--- config.mk ---
export PLATFORM = ihp-sg13g2
export DESIGN_NAME = tile_cache_ctrl
export DESIGN_NICKNAME = d
export VERILOG_FILES = /design/src/rtl/tile_cache_ctrl.sv
export SDC_FILE = /design/constraint.sdc
export NUM_CORES = 1
export LEC_CHECK = 0
export BUFFER_PORTS_ARGS = -buffer_cell sg13g2_buf_1
export CORE_ASPECT_RATIO = 0.9
export CORE_UTILIZATION = 35
export DETAILED_ROUTE_END_ITERATION = 10
export PLACE_DENSITY = 0.7
export SLEW_MARGIN = 0
export SYNTH_ARGS = -nofsm -noshare
export SYNTH_HDL_FRONTEND = slang
export SYNTH_SLANG_ARGS = --single-unit
--- constraint.sdc ---
create_clock -name clk -period 2.3 [get_ports clk]
set_input_delay 0.69 -clock clk [delete_from_list [all_inputs] [get_ports clk]]
set_output_delay 0.69 -clock clk [all_outputs]
set_load 0.01 [all_outputs]
--- src/rtl/tile_cache_ctrl.sv ---
// tile_cache_ctrl: miss handling, victim choice and line fill for a 4-bank tile cache
module tile_cache_ctrl #(
  parameter int TAG_W      = 9,
  parameter int OFF_W      = 7,
  parameter int DATA_W     = 32,
  parameter int LINE_BEATS = 8,
  parameter int BEAT_W     = 3
) (
  input  logic              clk,
  input  logic              rst,
  input  logic              req_valid,
  output logic              req_ready,
  input  logic [TAG_W-1:0]  req_tag,
  input  logic [OFF_W-1:0]  req_off,
  input  logic              hit,
  input  logic [3:0]        select,
  output logic [TAG_W-1:0]  bank_tag_0,
  output logic [TAG_W-1:0]  bank_tag_1,
  output logic [TAG_W-1:0]  bank_tag_2,
  output logic [TAG_W-1:0]  bank_tag_3,
  output logic              rsp_valid,
  output logic [1:0]        rsp_bank,
  output logic [OFF_W-1:0]  rsp_off,
  output logic              mem_req_valid,
  input  logic              mem_req_ready,
  output logic [TAG_W-1:0]  mem_req_tag,
  input  logic              mem_data_valid,
  input  logic [DATA_W-1:0] mem_data,
  output logic              fill_we,
  output logic [1:0]        fill_bank,
  output logic [BEAT_W-1:0] fill_beat,
  output logic [DATA_W-1:0] fill_data
);
  typedef enum logic [1:0] {IDLE, MREQ, FILL, RESP} state_t;
  state_t                  state_q, state_d;
  logic [3:0][TAG_W-1:0]   tag_q, tag_d;
  logic [3:0]              valid_q, valid_d, qsel;
  logic [1:0]              rr_q, rr_d, victim_q, victim_d, rsp_bank_q, rsp_bank_d, hit_bank, free_bank;
  logic [BEAT_W-1:0]       beat_q, beat_d;
  logic [TAG_W-1:0]        lt_tag_q, lt_tag_d;
  logic [OFF_W-1:0]        lt_off_q, lt_off_d, rsp_off_q, rsp_off_d;
  logic                    rsp_valid_q, rsp_valid_d, accept, qhit, last;
  assign qsel      = select & valid_q;
  assign qhit      = hit & |qsel;
  assign hit_bank  = qsel[0] ? 2'd0 : qsel[1] ? 2'd1 : qsel[2] ? 2'd2 : 2'd3;
  assign free_bank = !valid_q[0] ? 2'd0 : !valid_q[1] ? 2'd1 : !valid_q[2] ? 2'd2 : 2'd3;
  assign req_ready = state_q == IDLE;
  assign accept    = req_valid & req_ready;
  assign fill_we   = state_q == FILL & mem_data_valid;
  assign last      = fill_we & (beat_q == BEAT_W'(LINE_BEATS - 1));
  always_comb begin
    state_d     = state_q;
    tag_d       = tag_q;
    valid_d     = valid_q;
    rr_d        = rr_q;
    victim_d    = victim_q;
    beat_d      = beat_q;
    lt_tag_d    = lt_tag_q;
    lt_off_d    = lt_off_q;
    rsp_valid_d = 1'b0;
    rsp_bank_d  = rsp_bank_q;
    rsp_off_d   = rsp_off_q;
    if (accept && qhit) begin
      rsp_valid_d = 1'b1;
      rsp_bank_d  = hit_bank;
      rsp_off_d   = req_off;
    end
    if (accept && !qhit) begin
      lt_tag_d = req_tag;
      lt_off_d = req_off;
      victim_d = &valid_q ? rr_q : free_bank;
      state_d  = MREQ;
    end
    if (state_q == MREQ && mem_req_ready) begin
      state_d = FILL;
      beat_d  = '0;
    end
    if (fill_we) beat_d = beat_q + BEAT_W'(1);
    if (last) begin
      tag_d[victim_q]   = lt_tag_q;
      valid_d[victim_q] = 1'b1;
      rr_d              = &valid_q ? rr_q + 2'd1 : rr_q;
      rsp_valid_d       = 1'b1;
      rsp_bank_d        = victim_q;
      rsp_off_d         = lt_off_q;
      state_d           = RESP;
    end
    if (state_q == RESP) state_d = IDLE;
  end
  always_ff @(posedge clk) begin
    if (rst) begin
      state_q     <= IDLE;
      tag_q       <= '0;
      valid_q     <= '0;
      rr_q        <= '0;
      victim_q    <= '0;
      beat_q      <= '0;
      lt_tag_q    <= '0;
      lt_off_q    <= '0;
      rsp_valid_q <= 1'b0;
      rsp_bank_q  <= '0;
      rsp_off_q   <= '0;
    end else begin
      state_q     <= state_d;
      tag_q       <= tag_d;
      valid_q     <= valid_d;
      rr_q        <= rr_d;
      victim_q    <= victim_d;
      beat_q      <= beat_d;
      lt_tag_q    <= lt_tag_d;
      lt_off_q    <= lt_off_d;
      rsp_valid_q <= rsp_valid_d;
      rsp_bank_q  <= rsp_bank_d;
      rsp_off_q   <= rsp_off_d;
    end
  end
  assign bank_tag_0    = tag_q[0];
  assign bank_tag_1    = tag_q[1];
  assign bank_tag_2    = tag_q[2];
  assign bank_tag_3    = tag_q[3];
  assign rsp_valid     = rsp_valid_q;
  assign rsp_bank      = rsp_bank_q;
  assign rsp_off       = rsp_off_q;
  assign mem_req_valid = state_q == MREQ;
  assign mem_req_tag   = lt_tag_q;
  assign fill_bank     = victim_q;
  assign fill_beat     = beat_q;
  assign fill_data     = fill_we ? mem_data : '0;
endmodule

## Word-level counts from Yosys, hierarchy flattened

Cells that the tools add are included.

| cells by class | value |
|---|---|
| $add $sub $neg | 2 |
| order comparisons | 2 |
| eq/ne operators | 4 |
| multiplexer cells | 24 |
| bitwise gates (word level) | 6 |
| reduce and logical (&&, ||, !) cells | 13 |

Operator list:

| kind | number |
|---|---|
| bitwise mux 36 bit | 1 |
| two-way mux 32 bit | 1 |
| two-way mux 2 bit | 10 |
| demux 9 bit (select 2 bit) | 1 |
| two-way mux 7 bit | 2 |
| two-way mux 9 bit | 1 |
| two-way mux 3 bit | 2 |
| two-way mux 1 bit | 5 |
| AND reduction 5 bit | 1 |
| bitwise AND 1 bit | 4 |
| bitwise AND 4 bit | 1 |
| == test 2 bit (second input constant) | 2 |
| logical AND 1 bit | 4 |
| OR 4 bit | 1 |
| AND reduction 4 bit | 1 |
| nonzero test 2 bit | 2 |
| OR reduction 4 bit | 1 |
| adder 3 x 1 -> 3 bit (second input constant) | 1 |
| == test 3 bit (second input constant) | 1 |
| less-than comparator 2 x 3 -> 1 bit (second input constant) | 1 |
| nonzero test 3 bit | 1 |
| adder 2 x 1 -> 2 bit (second input constant) | 1 |
| demux 1 bit (select 2 bit) | 1 |
| == test 2 x 1 -> 1 bit (second input constant) | 1 |
| 4 further kinds | 4 |

| storage, ports and cells | value |
|---|---|
| register bits after elaboration | 75 |
| bits of input ports | 58 |
| output and inout bits | 95 |
| logic and storage cells | 65 |

## Logic depth before layout (Yosys ltp)

| depth | value |
|---|---|
| word-level depth | 8 |
| depth in mapped cells | 7 |
| gate-level depth less buffers | 4 |

## Worst setup path after synthesis

No wires, ideal clock.

| path | value |
|---|---|
| path type | input to output |
| from | input mem_data_valid |
| to | output fill_data[10] |
| arrival | 1338 ps |
| data required time | 1610 ps |
| setup slack | 272 ps |
| stages on the path | 6 |
| path buffers | 3 |
| cells stage by stage | nand3b_1 buf_4 buf_16 inv_1 buf_1 and2_1 |

| between the ends | value |
|---|---|
| word-level cells in the longest chain between the ends | 2 |

RTL lines:

| what | RTL line | source |
|---|---|---|
| start, declared | 27 | `input logic mem_data_valid,` |
| bitwise AND 1 bit | 49 | `assign fill_we = state_q == FILL & mem_data_valid;` |
| net fill_we | 29 | `output logic fill_we,` |
| two-way mux 32 bit | 128 | `assign fill_data = fill_we ? mem_data : '0;` |
| end, declared | 32 | `output logic [DATA_W-1:0] fill_data` |

The timed path passes the listed nets, and every way through them passes these cells.

## Worst setup path after layout

| path | value |
|---|---|
| from | input mem_data_valid |
| to | output fill_data[4] |

| between the ends | value |
|---|---|
| word-level cells in the longest chain between the ends | 2 |

RTL lines:

| what | RTL line |
|---|---|
| bitwise AND 1 bit | 49 |
| two-way mux 32 bit | 128 |

Every way passes these cells.

==> metrics.csv <==
stage,metric,value,unit
run_status,status,finished with violations,
run_status,violations,fanout limit,
die,die_x,183,µm
power,p_clk_frac,0.428,
synthesis,synth.most_common_cell,nand2_1,
synthesis,synth_cell_types,29,
route,first_iter_violations,167,
min_path,hold_class,register to register,
synthesis,yosys-top-cells-area,"dfrbpq_1, nand2_1, a21oi_1",
layout,diodes,0,
route,wl_per_cell,23.7,µm
critical_path,crit_top_cell,buf_1,
power,p_int,2920,µW
die,std_cell_rows,34,
clocking,cts_hold_buf,0,
die,fp.coreArea,0.0190,mm²
sta,rsz0062_at_grt,no,
global_route,grt_pass1_vias,3573,
sta,slew_viol_final,0,
critical_path,slowest_stage,buf_1,
clocking,cts_tree,built,
critical_path,crit_arrival,1.42,ns
synthesis,yosysWarnings,1,
sta,max_freq,0.474,GHz
synthesis,ys_seq_area_frac,0.529,
clocking,clk_path_buf_depth,2,
synthesis,netlist_area,0.00694,mm²
route,drt-total-wl,16200,µm
global_route,grt_start_max_net_pins,17,
critical_path,worstSetupEndpointType,primary output,
sta,fanout_violations,1,
clocking,cts_made_buffers,17,
flow_run,cap_violations,0,
critical_path,worstSetupPathType,primary input to primary output,
sta,fin_crit,2.11,ns
clocking,clockRootBuffer,buf_8,
layout,syn_to_final_growth,35.4,%
global_route,gr-usage-all-layers,0.0731,
critical_path,worstPathRequired,1.61,ns
layout,drive_above_1_share,0.0367,
route,avgViaCountPerCell,5.10,
global_route,antenna_found_initial,0,
global_route,grt-ovfl-total,0,
min_path,hold_start,bank_tag_2[2],
route,dr.pass1.iters,4,
place,numPortBuffers,152,
clocking,cts.sinks,75,
sta,worst_pin_slew,0.342,ns
sta,setup_tns,0,ns
power,vdd_drop_max,13000,µV
critical_path,start_kind,primary input,
critical_path,cp-startpoint,mem_data_valid,
power,p_seq_frac,0.525,
route,vias,3481,
place,gp_congestion,0.496,
sta,hold_viol_final,0,
power,p_switching,546,µW
critical_path,cp_num_buf_inv,5,
clocking,path_clk_slew,0.03,ns
sta,timing.slew.headroom,0.864,
sta,setup_violations,0,
die,dieArea,0.0309,mm²
synthesis,ys_top_cells_by_count,"nand2_1, dfrbpq_1, a21oi_1",
sta,fin_hold_ws,0.294,ns
power,p_leak,0.645,µW
die,taps,0,
sta,min_period_over_period,0.918,
synthesis,synth-seq-cells,75,
clocking,cts_setup_buffers,0,
layout,nNetsFinal,737,
synthesis,yosysTopAreaCellShare,0.529,
critical_path,path_cells,"buf_1, nand3b_1, inv_1, buf_1, buf_1, and2_1, buf_1",
critical_path,critPathMaxStageDelay,0.16,ns
die,start_util,0.365,
synthesis,syn_avg_cell_area,16.5,µm²
global_route,grt_pass1_wl,25700,µm
clocking,htree_levels,4,
power,switching_share,0.157,
clocking,cts-resized-gates,0,
clocking,clk-insertion-delay-late,0.29,ns
synthesis,synth_area_leader_cell,dfrbpq_1,
critical_path,crit_fanout,8,
power,combPwrFrac,0.048,
synthesis,synth_top_flop_cell,dfrbpq_1,
critical_path,rr_startpoint,fill_beat[0],
sta,finalClockSkew,0.00556,ns
route,drc,0,
synthesis,netlist_instances,420,
die,pin_count,153,
route,antenna_left,0,
place,dpl.hpwl,13300,µm
power,p_per_area,369,mW/mm²
die,die_h,169,µm
critical_path,cp_top_family,buffers and inverters,
layout make-up:
type / instances / area, µm²
Tie cell: 75 / 544
Inverter: 12 / 65.3
Clock buffer: 17 / 749
Multi-Input combinational cell: 303 / 2920
Timing Repair Buffer: 195 / 1420
Clock inverter: 5 / 27.2
Fill cell: 1135 / 9600
Sequential cell: 75 / 3670
cell usage in the layout (no fill, tap or decap), types with 10 or more instances in the layout:
master    instances
buf_1           192
a21oi_1          49
and2_1           35
nand4_1          10
tiehi            75
nor2b_1          41
inv_1            17
dfrbpq_1         75
mux2_1           18
buf_16           16
o21ai_1          11
nand2_1          81
nor2_1           10
worst reg2reg max path: cells and delay by family, from the launching register on:
| kind | cells | stage delay, ns |
|---|---|---|
| and+or+nand+nor | 3 | 0.65 |
| DFF | 1 | 0.24 |
| buffers and inverters | 2 | 0.41 |
| AOI/OAI and AO/OA | 1 | 0.08 |
cell families after synthesis:
logic type,after synthesis,synth area share
simple gates,210,0.267
flops,75,0.529
compound gates,73,0.102
buf+inv,41,0.0492
mux,18,0.0471
xor+xnor,2,0.00418
other cells,1,0.00105
registers in the layout (all words and copies together) (netlist names):
| name | cells |
|---|---|
| rsp_valid | 1 |
| bank_tag_2 | 9 |
| valid_q | 4 |
| rr_q | 2 |
| bank_tag_1 | 9 |
| bank_tag_3 | 9 |
| rsp_bank | 2 |
| rsp_off | 7 |
| bank_tag_0 | 9 |
| fill_beat | 3 |
| fill_bank | 2 |
| mem_req_tag | 9 |
| lt_off_q | 7 |
| state_q | 2 |
power by group through the flow:
stage	Sequential [µW]	Clock (µW)	Combinational (µW)
final	1820	1480	165
after global routing	1820	1570	185
after CTS	1820	1510	165
after detailed placement	1840	0	164
after global placement	1840	0	161
after floorplan	1830	0	105
per-stage QoR:
stage | util | std cells | setup WS [ns] | cell area [µm²] | total power (µW)
final | 0.495 | 682 | 0.188 | 9400 | 3470
after global routing | 0.495 | 682 | 0.0701 | 9400 | 3580
after CTS | 0.495 | 682 | 0.170 | 9400 | 3500
after detailed placement | 0.454 | 660 | 0.173 | 8620 | 2000
after global placement | 0.454 | 660 | 0.217 | 8620 | 2000
after floorplan | - | 494 | 0.272 | 7480 | 1930
final timing paths:
path	endpoint	slack, ns	depth (start not counted)
max reg2reg	bank_tag_0[1]	0.81	6
min reg2reg	bank_tag_2[2]	0.29	2
max	fill_data[4]	0.19	7
min	bank_tag_2[2]	0.29	2
per-layer routing:
layer   up-vias  wire [µm]  GRT usage
Metal5        -          7          0
Metal4        2        150          0
Metal3       45       7130      0.111
Metal2     1524       8910      0.190
Metal1     1910          -          -
(Power assumes the default switching activity.)
